**config.mk**
```make
export PLATFORM = asap7
export DESIGN_NAME = mem_op_aligner
export DESIGN_NICKNAME = d
export VERILOG_FILES = /design/src/rtl/mem_op_aligner.sv
export SDC_FILE = /design/constraint.sdc
export NUM_CORES = 1
export LEC_CHECK = 0
export ABC_AREA = 1
export BUFFER_PORTS_ARGS = -buffer_cell BUFx2_ASAP7_75t_R
export CAP_MARGIN = 20
export CORE_ASPECT_RATIO = 1.25
export CORE_UTILIZATION = 50
export CORNER = BC
export CTS_CLUSTER_DIAMETER = 30
export CTS_CLUSTER_SIZE = 25
export DETAILED_ROUTE_END_ITERATION = 8
export GPL_TIMING_DRIVEN = 0
export PLACE_DENSITY = 0.75
export SYNTH_ARGS = -nofsm -noshare
export SYNTH_HDL_FRONTEND = slang
export SYNTH_SLANG_ARGS = --single-unit
export TNS_END_PERCENT = 20
```
**constraint.sdc**
```tcl
# times in ps, capacitances in fF
create_clock -name clk -period 452 [get_ports clk]
set_input_delay 22.6 -clock clk [delete_from_list [all_inputs] [get_ports clk]]
set_output_delay 22.6 -clock clk [all_outputs]
set_load 2 [all_outputs]
```
**src/rtl/mem_op_aligner.sv**
```systemverilog
// Memory-operation front end: turns one core request into one or two XLEN-aligned
// cache beats with byte enables, and reassembles and extends load data.
module mem_op_aligner #(
    parameter int         XLEN    = 32,
    parameter int         ADDR_W  = 32,
    parameter logic [1:0] L1_TYPE = 2'd0
) (
    input  logic              clk,
    input  logic              reset_n,
    input  logic              req_valid,
    output logic              req_ready,
    input  logic [1:0]        req_op,
    input  logic [1:0]        req_size,
    input  logic [ADDR_W-1:0] req_addr,
    input  logic [XLEN-1:0]   req_wdata,
    input  logic              req_signed,
    output logic              bus_valid,
    input  logic              bus_ready,
    output logic [1:0]        bus_op,
    output logic [ADDR_W-1:0] bus_addr,
    output logic [XLEN/8-1:0] bus_be,
    output logic [XLEN-1:0]   bus_wdata,
    input  logic              bus_rvalid,
    input  logic [XLEN-1:0]   bus_rdata,
    output logic              rsp_valid,
    output logic [XLEN-1:0]   rsp_rdata,
    output logic              rsp_err,
    output logic              rsp_split
);
    // state    | meaning
    // S_IDLE   | ready for a request
    // S_ISSUE0 | first beat presented on the bus
    // S_WAIT0  | waiting for first beat completion
    // S_ISSUE1 | second beat of a split access presented
    // S_WAIT1  | waiting for second beat completion
    // S_RESP   | one-cycle response with assembled data
    // S_ERR    | one-cycle error response, no bus traffic

    localparam int NB   = XLEN / 8;
    localparam int OFFW = $clog2(NB);
    localparam int SHW  = OFFW + 4;

    localparam logic [1:0] OP_STORE   = 2'b00;
    localparam logic [1:0] OP_LOAD    = 2'b01;
    localparam logic [1:0] OP_CLFLUSH = 2'b11;

    typedef enum logic [2:0] {
        S_IDLE, S_ISSUE0, S_WAIT0, S_ISSUE1, S_WAIT1, S_RESP, S_ERR
    } state_t;

    state_t state_q, state_d;

    logic [1:0]        op_q;
    logic [1:0]        size_q;
    logic [ADDR_W-1:0] addr_q;
    logic [XLEN-1:0]   wdata_q;
    logic              signed_q;
    logic [XLEN-1:0]   asm_q;

    logic              accept;
    logic              illegal;
    logic [OFFW-1:0]   off;
    logic [3:0]        nbytes;
    logic [NB-1:0]     nmask;
    logic              split;
    logic [SHW-1:0]    sh0;
    logic [SHW-1:0]    sh1;
    logic [2*NB-1:0]   be_wide;
    logic [2*XLEN-1:0] wd_wide;
    logic [ADDR_W-1:0] beat0_addr;
    logic [ADDR_W-1:0] beat1_addr;
    logic [XLEN-1:0]   rd_lo;
    logic [XLEN-1:0]   rd_hi;
    logic [XLEN-1:0]   ext_data;
    logic              sbit;
    int                nbits;

    assign accept  = (state_q == S_IDLE) && req_valid;
    assign illegal = (req_op == 2'b10)
                  || ((req_size == 2'b11) && (XLEN != 64))
                  || ((req_op == OP_STORE) && (L1_TYPE == 2'd1));

    assign off    = addr_q[OFFW-1:0];
    assign nbytes = 4'd1 << size_q;
    assign split  = ((5'(off) + 5'(nbytes)) > 5'(NB)) && (op_q != OP_CLFLUSH);
    assign sh0    = SHW'({off, 3'b000});
    assign sh1    = SHW'(XLEN) - sh0;

    always_comb begin
        nmask = '0;
        for (int i = 0; i < NB; i++) begin
            nmask[i] = (i < int'(nbytes));
        end
    end

    // Upper halves of the widened shifts are exactly the second-beat lanes.
    assign be_wide    = {{NB{1'b0}}, nmask} << off;
    assign wd_wide    = {{XLEN{1'b0}}, wdata_q} << sh0;
    assign beat0_addr = {addr_q[ADDR_W-1:OFFW], {OFFW{1'b0}}};
    assign beat1_addr = beat0_addr + ADDR_W'(NB);
    assign rd_lo      = bus_rdata >> sh0;
    assign rd_hi      = bus_rdata << sh1;

    always_comb begin
        nbits    = 8 << size_q;
        sbit     = 1'b0;
        ext_data = '0;
        for (int i = 0; i < XLEN; i++) begin
            if (i == nbits - 1) sbit = asm_q[i];
        end
        for (int i = 0; i < XLEN; i++) begin
            ext_data[i] = (i < nbits) ? asm_q[i] : (signed_q & sbit);
        end
    end

    always_ff @(posedge clk or negedge reset_n) begin
        if (!reset_n) begin
            state_q <= S_IDLE;
        end else begin
            state_q <= state_d;
        end
    end

    always_ff @(posedge clk or negedge reset_n) begin
        if (!reset_n) begin
            op_q     <= '0;
            size_q   <= '0;
            addr_q   <= '0;
            wdata_q  <= '0;
            signed_q <= 1'b0;
            asm_q    <= '0;
        end else begin
            if (accept) begin
                op_q     <= req_op;
                size_q   <= req_size;
                addr_q   <= req_addr;
                wdata_q  <= req_wdata;
                signed_q <= req_signed;
                asm_q    <= '0;
            end
            if ((state_q == S_WAIT0) && bus_rvalid) asm_q <= rd_lo;
            if ((state_q == S_WAIT1) && bus_rvalid) asm_q <= asm_q | rd_hi;
        end
    end

    always_comb begin
        state_d = state_q;
        case (state_q)
            S_IDLE:   if (req_valid) state_d = illegal ? S_ERR : S_ISSUE0;
            S_ISSUE0: if (bus_ready) state_d = S_WAIT0;
            S_WAIT0:  if (bus_rvalid) state_d = split ? S_ISSUE1 : S_RESP;
            S_ISSUE1: if (bus_ready) state_d = S_WAIT1;
            S_WAIT1:  if (bus_rvalid) state_d = S_RESP;
            S_RESP:   state_d = S_IDLE;
            S_ERR:    state_d = S_IDLE;
            default:  state_d = S_IDLE;
        endcase
    end

    always_comb begin
        req_ready = 1'b0;
        bus_valid = 1'b0;
        bus_op    = '0;
        bus_addr  = '0;
        bus_be    = '0;
        bus_wdata = '0;
        rsp_valid = 1'b0;
        rsp_rdata = '0;
        rsp_err   = 1'b0;
        rsp_split = 1'b0;
        case (state_q)
            S_IDLE: req_ready = 1'b1;
            S_ISSUE0: begin
                bus_valid = 1'b1;
                bus_op    = op_q;
                bus_addr  = beat0_addr;
                bus_be    = (op_q == OP_CLFLUSH) ? {NB{1'b1}} : be_wide[NB-1:0];
                bus_wdata = wd_wide[XLEN-1:0];
            end
            S_ISSUE1: begin
                bus_valid = 1'b1;
                bus_op    = op_q;
                bus_addr  = beat1_addr;
                bus_be    = be_wide[2*NB-1:NB];
                bus_wdata = wd_wide[2*XLEN-1:XLEN];
            end
            S_RESP: begin
                rsp_valid = 1'b1;
                rsp_split = split;
                rsp_rdata = (op_q == OP_LOAD) ? ext_data : '0;
            end
            S_ERR: begin
                rsp_valid = 1'b1;
                rsp_err   = 1'b1;
            end
            default: ;
        endcase
    end

endmodule

```
Word level (Yosys, flattened, before mapping)

Cells that the tools add are included.

Add/sub/neg operators: 4
$lt $le $gt $ge: 37
Eq/ne operators: 47
Shifts and indexed selects: 6
Multiplexer cells: 87
Bitwise operators: 2
Reductions and logical operators: 11

Operators with widths:

| kind                                                | count |
|---|---|
| equality test 6 x 32 -> 1 bit, first input constant | 16 |
| < comparator 6 x 32 -> 1 bit, first input constant  | 16 |
| equality test 5 x 32 -> 1 bit, first input constant | 8 |
| < comparator 5 x 32 -> 1 bit, first input constant  | 8 |
| two-way mux 32 bit                                  | 5 |
| equality test 4 x 32 -> 1 bit, first input constant | 4 |
| < comparator 4 x 32 -> 1 bit, first input constant  | 4 |
| one-hot mux 32 bit (2 select lines)                 | 2 |
| two-way mux 1 bit                                   | 69 |
| equality test 3 x 32 -> 1 bit, first input constant | 2 |
| < comparator 3 x 32 -> 1 bit, first input constant  | 2 |
| left shift 32 x 5 -> 64 bit                         | 1 |
| adder 32 x 3 -> 32 bit, second input constant       | 1 |
| equality test 2 x 32 -> 1 bit, first input constant | 1 |
| zero test 32 bit                                    | 1 |
| < comparator 1 x 32 -> 1 bit, first input constant  | 1 |
| < comparator 2 x 32 -> 1 bit, first input constant  | 1 |
| bitwise OR 32 bit                                   | 1 |
| left shift 32 x 6 -> 32 bit                         | 1 |
| left shift 4 x 2 -> 32 bit, first input constant    | 1 |
| right shift 32 x 5 -> 32 bit                        | 1 |
| subtractor 32 x 2 -> 32 bit, second input constant  | 1 |
| two-way mux 3 bit                                   | 7 |
| one-hot mux 3 bit (5 select lines)                  | 1 |
| 23 further kinds                                    | 39 |

Register bits: 104
Input bits: 106
Output and inout port bits: 107
Word-level logic and storage cells: 201

Logic depth before layout (Yosys ltp)

Gate-level depths: netlist (run 1).

Word-level depth: 39
Mapped depth: 9

Worst setup path before layout (run 1)

OpenSTA, ideal clock, no wires.

Path kind: register -> output
From: register addr_q[2]
To: output port bus_addr[22]
Data arrival time: 191.6 ps
Path slack: 237.8 ps
Cell stages (with the launch flop): 8
Cells stage by stage: DFFASRHQNx1 > NOR2x1 > NAND2x1 > NOR2x1 > AND2x2 > NAND2x1 > XOR2x2 > NOR2x1

Cells in the longest elaborated chain, start to end: 2

RTL lines:

| element                             | line | RTL |
|---|---|---|
| start: declaration                  | 55   | `logic [ADDR_W-1:0] addr_q;` |
| start signal: assignment            | 136  | `addr_q <= req_addr;` |
| adder 32 x 3 -> 32 bit              | 100  | `assign beat1_addr = beat0_addr + ADDR_W'(NB);` |
| one-hot mux 32 bit (2 select lines) | 171  | `case (state_q)` |
| end: declaration                    | 20   | `output logic [ADDR_W-1:0] bus_addr,` |

No other way between the ends.

Worst setup path after layout (run 1)

From: register state_q[2]
To: output port bus_wdata[15]

Cells in the longest elaborated chain, start to end: 2
Elaborated cells on any way between the ends: 3
Classes of those cells: 2 x eq/ne; 1 x mux

RTL lines:

| element                                                                             | line | RTL |
|---|---|---|
| start: declaration                                                                  | 51   | `state_t state_q, state_d;` |
| start signal: assignment                                                            | 120  | `state_q <= state_d;` |
| equality test 3 x 2 -> 1 bit / equality test 3 x 1 -> 1 bit (equally long branches) | 171  |  |
| one-hot mux 32 bit (2 select lines) (*)                                             | 171  |  |
| end: declaration                                                                    | 22   | `output logic [XLEN-1:0] bus_wdata,` |

Mark *: on every way between the ends. The rest lies on a longest branch, timed or not.

==> results of run 1 <==
## worst paths after layout
path / end / depth (start not counted) / slack (ps)
worst max-delay path: bus_wdata[15] / 8 / 135
worst min-delay path: asm_q[1] / 4 / 2
worst max register to register: asm_q[23] / 8 / 210
worst min register to register: asm_q[3] / 1 / 41
max in group asynchronous: asm_q[22] / 7 / 358
min in group asynchronous: addr_q[10] / 5 / 10
## cell usage after synthesis (3+ instances only)
cell / instances
OAI22x1: 15
NOR2x1: 138
NAND2x2: 6
AOI211x1: 24
OR4x1: 11
AO32x1: 16
BUFx2: 68
AO221x1: 8
AO21x1: 170
NAND3x1: 10
AND2x2: 26
AND3x1: 76
NAND2x1: 117
AOI21x1: 22
OAI21x1: 22
INVx1: 102
OA21x2: 41
BUFx6f: 3
AO22x1: 9
NOR3x1: 4
DFFASRHQNx1: 104
AND4x1: 4
## worst max-delay path, cell delays in order, from the launching register on
cell	delay [ps]
DFFASRHQNx1	45
BUFx6f	19
INVx1	13
NOR2x1	22
NAND2x1	32
NOR2x1	30
BUFx2	33
AO32x1	29
BUFx2	17
## state kept, by name, summed over array words and instances, names as in the netlist
register / count
size_q: 2
state_q: 3
op_q: 2
wdata_q: 32
signed_q: 1
asm_q: 32
addr_q: 32
## logic make-up after synthesis
logic type / synth area share (%)
other: 0.07180
flip-flops: 32.36
XOR/XNOR: 0.1316
buffers and inverters: 8.292
AND/OR/NAND/NOR: 30.17
AO/OA/AOI/OAI: 28.98
## through the flow
step	worst slack, ps	util (%)	instances	power (mW)	hold slack, ps
after floorplan	237.8	-	1117	1.972	5.697
after global placement	193.9	60.41	1455	2.277	37.35
after detailed placement	194.5	60.81	1458	2.290	26.23
after CTS	135.6	64.97	1589	2.510	0.3799
after global routing	123.0	65.15	1595	2.605	0.01131
final	135.1	65.15	1595	2.531	2.097
## layout make-up
cell class | instances | share of cell area, %
clock inverters | 4 | 0.2138
well taps | 128 | 2.380
flip-flops and latches | 104 | 25.13
multi-input cells | 731 | 46.05
repair buffers | 334 | 16.00
clock buffers | 12 | 0.8273
plain buffers | 72 | 3.495
inverters | 104 | 2.947
tie cells | 106 | 2.956
## routing by layer
metal  vias to the layer above  track usage, %
M1                        4212               -
M2                        6099           28.36
M3                         954           31.61
M4                         168           3.630
M5                           2           4.074
M6                           2               0
M7                           -          0.1984
## repair_timing
| item | CTS | global route |
|---|---|---|
| endpoints found under the setup margin | 0 | 0 |
| endpoints found under the hold margin | 168 | 6 |
| hold buffers | 115 | 6 |
## power groups by stage
| stage | logic, mW | registers, mW | clock network (mW) |
|---|---|---|---|
| global route | 1.71 | 0.695 | 0.204 |
| floorplan | 1.30 | 0.673 | 0 |
| finish | 1.65 | 0.687 | 0.195 |
| global placement | 1.58 | 0.695 | 0 |
| detailed placement | 1.60 | 0.695 | 0 |
| CTS | 1.63 | 0.685 | 0.196 |
==> summary.txt, run 1 <==
Global route
  – Largest net degree at the start of global routing: 41
  – GR Overflow Total: 0
  – Tot GR Track Use: 14.04%
  – Vias in the first global route: 10620
  – First-pass GRT wire length: 5522 um

Clock network
  – Clock transition at path regs: 25 ps
  – # resized after CTS: 0
  – Cts bufs inserted: 9
  – CTS tree: built
  – Number of setup buffers added after CTS: 0
  – Root buf cell: BUFx4
  – Worst-Skew Late Latency: 51 ps
  – H-tree Lvls: 3
  – Clock buffer depth: 2
  – CTS sink count: 104

Floorplan
  – Core box area: 240.7 sq um
  – Full die area: 310.5 sq um
  – Die H: 19.45 um
  – FP Rows: 64
  – Initial Util: 50.61%
  – Die X: 15.96 um
  – Num ports: 213

Finish
  – FF+latch area: 39.42 sq um
  – # fillers: 1398
  – Most common cell after layout, fill and taps aside: BUFx2
  – Ant diodes: 0
  – Layout Area Growth over Synthesis: 28.73%
  – Multi-input gate area: 72.23 sq um
  – Finished Cell Area: 156.9 sq um
  – Layout cell share with drive strength beyond 1: 34.49%
  – Leading cell types in the layout, fill and taps excluded: 401 x BUFx2, 170 x AO21x1, 138 x NOR2x1
  – NumNets Final: 1568

Synth
  – Post-synthesis cell count: 1013
  – Area leader, netlist: DFFASRHQNx1
  – Post-synth top area share: 32.36%
  – Post-synth top flop: DFFASRHQNx1
  – Cell variety after synth: 36
  – Yosys warning total: 1
  – Synth top area cells: DFFASRHQNx1 32%, AO21x1 12%, NOR2x1 9.9%, NAND2x1 8.4%, AND3x1 5.5%
  – Synthesized area: 121.8 sq um
  – FF+latch count, synth: 104
  – Register area share after synthesis: 32.36%
  – Post-synth ARST share: 100.0%
  – Avg Cell Area, Syn: 0.1203 sq um

Drt
  – Via count: 11440
  – Top Metal Used: M7
  – First-pass iteration count of the detailed router: 4
  – Routed M3 length: 1961 um
  – Antenna-violating nets left: 0
  – DR vias/cell: 7.171
  – Routed length on M4: 444 um
  – Wire length on M2: 1112 um
  – Drt drc: 0
  – DR iter-0 viols: 248
  – Final Routed Wirelength: 3680 um
  – Routed len/inst: 2.307 um

Power
  – Cell Int Power: 1.286 mW
  – Clock power share: 7.7%
  – Switch Pwr: 1.246 mW
  – Switching Share: 49.21%
  – Power share of the combinational group: 65.2%
  – Peak supply drop: 5067 uV
  – Leak: 79.57 nW
  – Sequential Power Share: 27.1%
  – Cell Pwr Density: 16140 nW/um^2

Worst hold path
  – Min-delay src: bus_rdata[1]
  – Hold crit path type: in2reg

Worst setup path
  – Worst endpoint data arrival time: 294 ps
  – Worst Setup SP: state_q[2]
  – CP Capture Type: output port
  – Worst reg2reg startpoint: state_q[0]
  – Worst endpoint required time: 429 ps
  – CP Launch Type: flop
  – CP Max Fanout: 10
  – Crit path kind: reg2out

Timing
  – Final Hold Fails: 0
  – Final worst clock skew: 3.937 ps
  – Setup TNS: 0 ps
  – Slew Limit Headroom: 72.42%
  – Achievable Freq: 3155 MHz
  – RSZ-0062 raised after global routing: no
  – Worst slew pin tran: 88.27 ps
  – Min Tclk post-route: 316.9 ps
  – Pins Over Slew Limit: 0
  – Final count of negative-setup-slack endpoints: 0
  – Period utilisation layout: 70.12%

Placement
  – Gpl congestion: 0.6643
  – Post-DP Area: 146.4 sq um
  – Dpl hpwl: 2826 um
  – I/O Buffers: 210

Flow run
  – MaxCap Viol Count: 0

Status
  – Status: finished clean
Note: power is estimated with default switching activity, not from simulation.
==> run 2: changes to the inputs <==
==> constraint.sdc (replaced) <==
# times in ps, capacitances in fF
create_clock -name clk -period 300 [get_ports clk]
set_input_delay 15 -clock clk [delete_from_list [all_inputs] [get_ports clk]]
set_output_delay 15 -clock clk [all_outputs]
set_load 2 [all_outputs]
==> run 2 against run 1 <==
Effect of this change: first-iteration DRC count rose by 20%; combinational power rose by 57%; via count rose by 3.7%; worst setup slack got worse by 120 ps; clock power rose by 52%; sequential power rose by 51%; wire length rose by 2.7%; core utilization rose by 2.8 points; flip-flop and latch count did not move; count of clock-buffer cells in the layout did not move.
==> summary.txt, run 2 (synthesized netlist as in run 1, its figures left out) <==
Drt
  – Antenna-violating nets left: 0 (unchanged)
  – Routed len/inst: 2.246 um (-2.6%)
  – First-pass iteration count of the detailed router: 4 (unchanged)
  – Via count: 11860 (+3.7%)
  – DR vias/cell: 7.053 (-1.6%)
  – Drt drc: 0 (unchanged)
  – Final Routed Wirelength: 3778 um (+2.7%)
  – DR iter-0 viols: 298 (+20%)

Worst setup path
  – CP peak stage delay: 52 ps (+7 ps)
  – CP max-delay cell: DFFASRHQNx1
  – Cell breakdown of the critical path: NOR2x1, NAND2x2, INVx1, NAND2x1, NOR2x1, NAND2x1, INVx1, NAND2x1, AOI21x1, BUFx2
  – Most frequent cell on the critical path: NAND2x1
  – CP top delay family: simple AND/OR/NAND/NOR gates
  – CP Capture Type: output port
  – Crit path kind: reg2out
  – CP Max Fanout: 4 (-6)
  – Worst endpoint required time: 285 ps (-144 ps)
  – CP Launch Type: flop
  – Worst R2R Setup Slack: 55 ps (-155 ps)
  – CP bufs+invs: 3 (-1)
  – Worst endpoint data arrival time: 273 ps (-21 ps)

Finish
  – # fillers: 1346 (-3.7%)
  – Layout cell share with drive strength beyond 1: 38.55% (+4.1 points)
  – Most common cell after layout, fill and taps aside: BUFx2
  – NumNets Final: 1655 (+5.5%)
  – Leading cell types in the layout, fill and taps excluded: 486 x BUFx2, 170 x AO21x1, 135 x NOR2x1
  – Finished Cell Area: 163.6 sq um (+4.3%)
  – Ant diodes: 0 (unchanged)
  – Largest regs: addr_q: 32 flops, asm_q: 32 flops, wdata_q: 32 flops
  – Layout Area Growth over Synthesis: 34.25%

Flow run
  – MaxCap Viol Count: 0 (unchanged)

Placement
  – Post-DP Area: 146.4 sq um (unchanged)
  – Dpl hpwl: 2826 um (unchanged)
  – I/O Buffers: 210 (unchanged)
  – Gpl congestion: 0.6643 (unchanged)

Clock network
  – CTS tree: built
  – Worst-Skew Late Latency: 51 ps (about the same)
  – H-tree Lvls: 3 (unchanged)
  – Clock transition at path regs: 25 ps (about the same)
  – Root buf cell: BUFx4
  – CTS sink count: 104 (unchanged)
  – Cts bufs inserted: 9 (unchanged)
  – Clock buffer depth: 2 (unchanged)

Status
  – Status: finished clean

Global route
  – Tot GR Track Use: 14.51% (+0.47 points)
  – Vias in the first global route: 11130 (+4.8%)
  – First-pass GRT wire length: 5737 um (+3.9%)
  – GR Overflow Total: 0 (unchanged)
  – Largest net degree at the start of global routing: 41 (unchanged)

Floorplan
  – Num ports: 213 (unchanged)
  – Initial Util: 50.61% (unchanged)
  – Die H: 19.45 um (unchanged)
  – Full die area: 310.5 sq um (unchanged)
  – Die X: 15.96 um (unchanged)
  – Core box area: 240.7 sq um (unchanged)
  – FP Rows: 64 (unchanged)

Power
  – Peak supply drop: 7432 uV (+47%)
  – Cell Pwr Density: 24000 nW/um^2 (+49%)
  – Leak: 83.93 nW (+5.5%)

Worst hold path
  – Hold crit path type: in2reg

Timing
  – Final worst clock skew: 3.477 ps (-0.4598 ps)
  – Achievable Freq: 3466 MHz
  – Period utilisation layout: 96.16%
  – Setup TNS: 0 ps (unchanged)
  – Pins Over Slew Limit: 0 (unchanged)
  – Worst slew pin tran: 72.28 ps (-15.98 ps)
  – Slew Limit Headroom: 77.41% (+5.0 points)
  – Final Hold Fails: 0 (unchanged)
  – Final count of negative-setup-slack endpoints: 0 (unchanged)
  – Min Tclk post-route: 288.5 ps
  – RSZ-0062 raised after global routing: no
[run 2: changes by cell type in the layout (fill, tap and decap cells not counted)]
cell     previous run  this run
NOR2x2              2         5
NAND2x1           117       114
BUFx2             401       486
NAND2x2             6         9
NOR2x1            138       135
BUFx3               1         3
[run 2: cell type report]
type	instances	area (sq um)	share of cell area, %
Buffer	72	5.482	3.351
Clock buffer	12	1.298	0.7933
Clock inverter	4	0.3353	0.2050
Inverter	104	4.622	2.826
Multi-Input combinational cell	731	72.58	44.37
Sequential cell	104	39.42	24.10
Tap cell	128	3.732	2.282
Tie cell	106	4.636	2.834
Timing Repair Buffer	421	31.46	19.24
[run 2: metrics by stage]
| stage | cells | total power, mW | hold WS (ps) | utilization [%] | setup WS, ps |
|---|---|---|---|---|---|
| final | 1682 | 3.925 | 3.135 | 67.94 | 11.52 |
| after global routing | 1682 | 4.035 | 0.6515 | 67.94 | 0.4567 |
| after CTS | 1680 | 3.873 | 1.727 | 67.75 | 0.7985 |
| after detailed placement | 1458 | 3.451 | 18.63 | 60.81 | 50.12 |
| after floorplan | 1117 | 2.971 | -1.904 | - | 93.41 |
| after global placement | 1455 | 3.430 | 29.75 | 60.41 | 49.49 |
[run 2: worst paths after layout]
path | cells past startpoint | endpoint | startpoint
min | 5 | asm_q[1] | bus_rdata[9]
min in group asynchronous | 6 | addr_q[10] | reset_n
max | 10 | bus_addr[24] | addr_q[2]
min reg2reg | 1 | asm_q[3] | asm_q[3]
max reg2reg | 8 | asm_q[23] | state_q[0]
max in group asynchronous | 8 | asm_q[22] | reset_n
[run 2: worst register-to-register path, stage by stage, from the launching register on]
cell	delay [ps]
DFFASRHQNx1	62
AND3x4	34
NAND2x2	21
INVx3	19
NOR2x2	28
INVx4	18
BUFx6f	21
OA21x2	23
NAND2x2	7
[run 2: layer usage]
layer  share of wire [%]  GRT usage [%]  vias up  wire [um]
M4                    12          3.256      158        459
M1                     -              -     4386          -
M6                     0              0        2          0
M3                    54          33.11      998       2028
M5                   4.3          4.190        2        164
M2                    30          29.24     6317       1119
M7                  0.16         0.1984        -          6
[run 2: where the power goes]
group | internal (mW) | switching [mW]
clock network | 0.111 | 0.184
registers | 0.805 | 0.232
logic | 1.09 | 1.50
[run 2: timing repair]
action                                  in CTS  in global routing
cloned                                       0                  0
hold buffers                               206                  0
endpoints found under the setup margin      10                 20
gates resized for setup                      1                  5
setup buffers                                0                  2
hold endpoints to repair                   179                  0
pin swaps                                    0                  1
==> run 3: changes to the inputs <==
--- a/config.mk
+++ b/config.mk
@@ -8,7 +8,7 @@
 export ABC_AREA = 1
 export BUFFER_PORTS_ARGS = -buffer_cell BUFx2_ASAP7_75t_R
 export CAP_MARGIN = 20
-export CORE_ASPECT_RATIO = 1.25
+export CORE_ASPECT_RATIO = 1.75
 export CORE_UTILIZATION = 50
 export CORNER = BC
 export CTS_CLUSTER_DIAMETER = 30
==> run 3 against run 2 <==
Effect of this change: worst hold slack got worse by 1.1 ps; critical endpoint is now bus_wdata[16]; power up 0.84%; highest routed layer is now M5; critical path depth decreased by 2.
==> summary.txt, run 3 (synthesized netlist as in run 1, its figures left out) <==
Clock network
  – Root buf cell: BUFx4
  – H-tree Lvls: 3 (unchanged)
  – Worst-Skew Late Latency: 53 ps (+2 ps)
  – Clock transition at path regs: 25 ps (about the same)
  – Clock buffer depth: 2 (unchanged)
  – Cts bufs inserted: 9 (unchanged)
  – CTS tree: built
  – CTS sink count: 104 (unchanged)

Drt
  – First-pass iteration count of the detailed router: 4 (unchanged)
  – Routed length on M4: 424 um (-7.6%)
  – DR iter-0 viols: 201 (-33%)
  – Drt drc: 0 (unchanged)
  – Routed M3 length: 2187 um (+7.8%)
  – DR vias/cell: 6.804 (-3.5%)
  – Final Routed Wirelength: 3886 um (+2.9%)
  – Wire length on M2: 1097 um (-2.0%)
  – Via count: 11760 (-0.83%)
  – Routed len/inst: 2.248 um (about the same)
  – Antenna-violating nets left: 0 (unchanged)

Finish
  – Final Util: 68.81% (+0.86 points)
  – Ant diodes: 0 (unchanged)
  – Most common cell after layout, fill and taps aside: BUFx2
  – Layout cell share with drive strength beyond 1: 39.51% (+0.96 points)
  – Layout Area Growth over Synthesis: 36.41%
  – Multi-input gate area: 72.64 sq um (about the same)
  – Leading cell types in the layout, fill and taps excluded: 507 x BUFx2, 170 x AO21x1, 134 x NOR2x1
  – # fillers: 1404 (+4.3%)
  – FF+latch area: 39.42 sq um (unchanged)
  – Largest regs: addr_q: 32 flops, asm_q: 32 flops, wdata_q: 32 flops
  – NumNets Final: 1678 (+1.4%)

Worst setup path
  – Crit path kind: reg2out
  – CP Capture Type: output port
  – Worst Setup SP: state_q[2]
  – FF-to-FF End: asm_q[20]
  – Worst R2R Setup Slack: 47 ps (-8 ps)
  – CP Max Fanout: 10 (+6)
  – CP Launch Type: flop
  – Worst setup path endpoint: bus_wdata[16]
  – Worst endpoint data arrival time: 273 ps (about the same)
  – Reg2Reg Depth: 9 (+1)
  – Worst reg2reg startpoint: state_q[0]
  – Worst endpoint required time: 285 ps (about the same)

Timing
  – Pins Over Slew Limit: 0 (unchanged)
  – Final Hold Fails: 0 (unchanged)
  – Final count of negative-setup-slack endpoints: 0 (unchanged)
  – Worst slew pin tran: 123.2 ps (+50.91 ps)
  – Setup TNS: 0 ps (unchanged)
  – Period utilisation layout: 96.03% (-0.14 points)
  – Slew Limit Headroom: 61.50% (-16 points)
  – Achievable Freq: 3471 MHz (+0.14%)
  – Min Tclk post-route: 288.1 ps (-0.4078 ps)
  – RSZ-0062 raised after global routing: no
  – Final worst clock skew: 4.446 ps (+0.9684 ps)

Placement
  – Dpl hpwl: 2989 um (+5.8%)
  – I/O Buffers: 210 (unchanged)
  – Gpl congestion: 0.6262 (-5.7%)

Global route
  – GR Overflow Total: 0 (unchanged)
  – Tot GR Track Use: 15.14% (+0.63 points)
  – First-pass GRT wire length: 5896 um (+2.8%)
  – Largest net degree at the start of global routing: 40 (-2.4%)
  – Vias in the first global route: 11310 (+1.6%)

Power
  – Switching Share: 49.28% (+0.48 points)
  – Peak supply drop: 6885 uV (-7.4%)
  – Cell Pwr Density: 23810 nW/um^2 (-0.77%)
  – Cell Int Power: 2.008 mW (-0.11%)
  – Sequential Power Share: 26.4% (about the same)
  – Switch Pwr: 1.950 mW (+1.8%)
  – Leak: 85.13 nW (+1.4%)
  – Power share of the combinational group: 66.1% (about the same)
  – Clock power share: 7.5% (about the same)

Floorplan
  – Die X: 13.80 um (-14%)
  – Initial Util: 50.44% (-0.17 points)
  – Full die area: 312.6 sq um (+0.66%)
  – Die H: 22.65 um (+16%)
  – Core box area: 241.6 sq um (+0.34%)
  – Num ports: 213 (unchanged)
  – FP Rows: 76 (+19%)

Flow run
  – MaxCap Viol Count: 0 (unchanged)

Worst hold path
  – Hold crit path type: in2reg

Status
  – Status: finished clean
run 3: per-layer routing:
layer / up-vias / part of all wire (%) / track usage, %
M3: 896 / 56 / 36.69
M5: 0 / 4.6 / 5.067
M2: 6293 / 28 / 27.44
M6: 0 / 0 / 0
M1: 4432 / - / -
M7: - / 0 / 0
M4: 143 / 11 / 3.643
run 3: worst max-delay path, stage by stage (launching register included):
cell and delay [ps]:
DFFASRHQNx1 46, BUFx6f 19, INVx1 15, NOR2x2 18
NAND2x2 23, NOR2x2 20, BUFx2 29, AO221x1 27
BUFx2 18
run 3: worst min path at each step:
stage	start	to	slack, ps	depth (start not counted)
floorplan	reset_n	addr_q[0]	-2	0
global placement	req_addr[16]	addr_q[16]	30	2
detailed placement	req_addr[20]	addr_q[20]	30	2
CTS	bus_rdata[10]	asm_q[2]	0.2	5
global route	bus_rdata[10]	asm_q[2]	0.5	5
finish	bus_rdata[10]	asm_q[2]	2	5
run 3: final cells by class:
| type | count | area share [%] |
|---|---|---|
| flip-flops and latches | 104 | 23.72 |
| multi-input cells | 731 | 43.70 |
| clock buffers | 9 | 0.5526 |
| inverters | 104 | 2.781 |
| well taps | 152 | 2.667 |
| tie cells | 106 | 2.789 |
| clock inverters | 7 | 0.6930 |
| repair buffers | 444 | 19.79 |
| plain buffers | 72 | 3.307 |
run 3: stage by stage:
stage | setup WS [ps] | hold WS (ps) | cells | total power [mW] | cell area, sq um
detailed placement | 46.82 | 29.92 | 1481 | 3.464 | 146.8
global route | 2.230 | 0.4520 | 1729 | 4.074 | 166.2
global placement | 48.56 | 29.84 | 1479 | 3.443 | 146.1
CTS | 4.446 | 0.1967 | 1727 | 3.911 | 165.8
finish | 11.92 | 2.007 | 1729 | 3.958 | 166.2
floorplan | 93.41 | -1.904 | 1117 | 2.971 | 126.4
run 3: what timing repair did:
| item | in CTS | in global routing |
|---|---|---|
| setup endpoints to repair | 13 | 31 |
| gates resized for setup | 3 | 5 |
| setup buffers | 0 | 2 |
| hold endpoints to repair | 137 | 0 |
| pin swaps | 0 | 1 |
| hold buffers | 230 | 0 |
run 3: power groups by stage:
stage	Sequential (mW)	Combinational, mW	Clock [mW]
CTS	1.04	2.57	0.299
global route	1.06	2.71	0.313
detailed placement	1.05	2.41	0
floorplan	1.01	1.96	0
global placement	1.05	2.39	0
finish	1.04	2.62	0.299
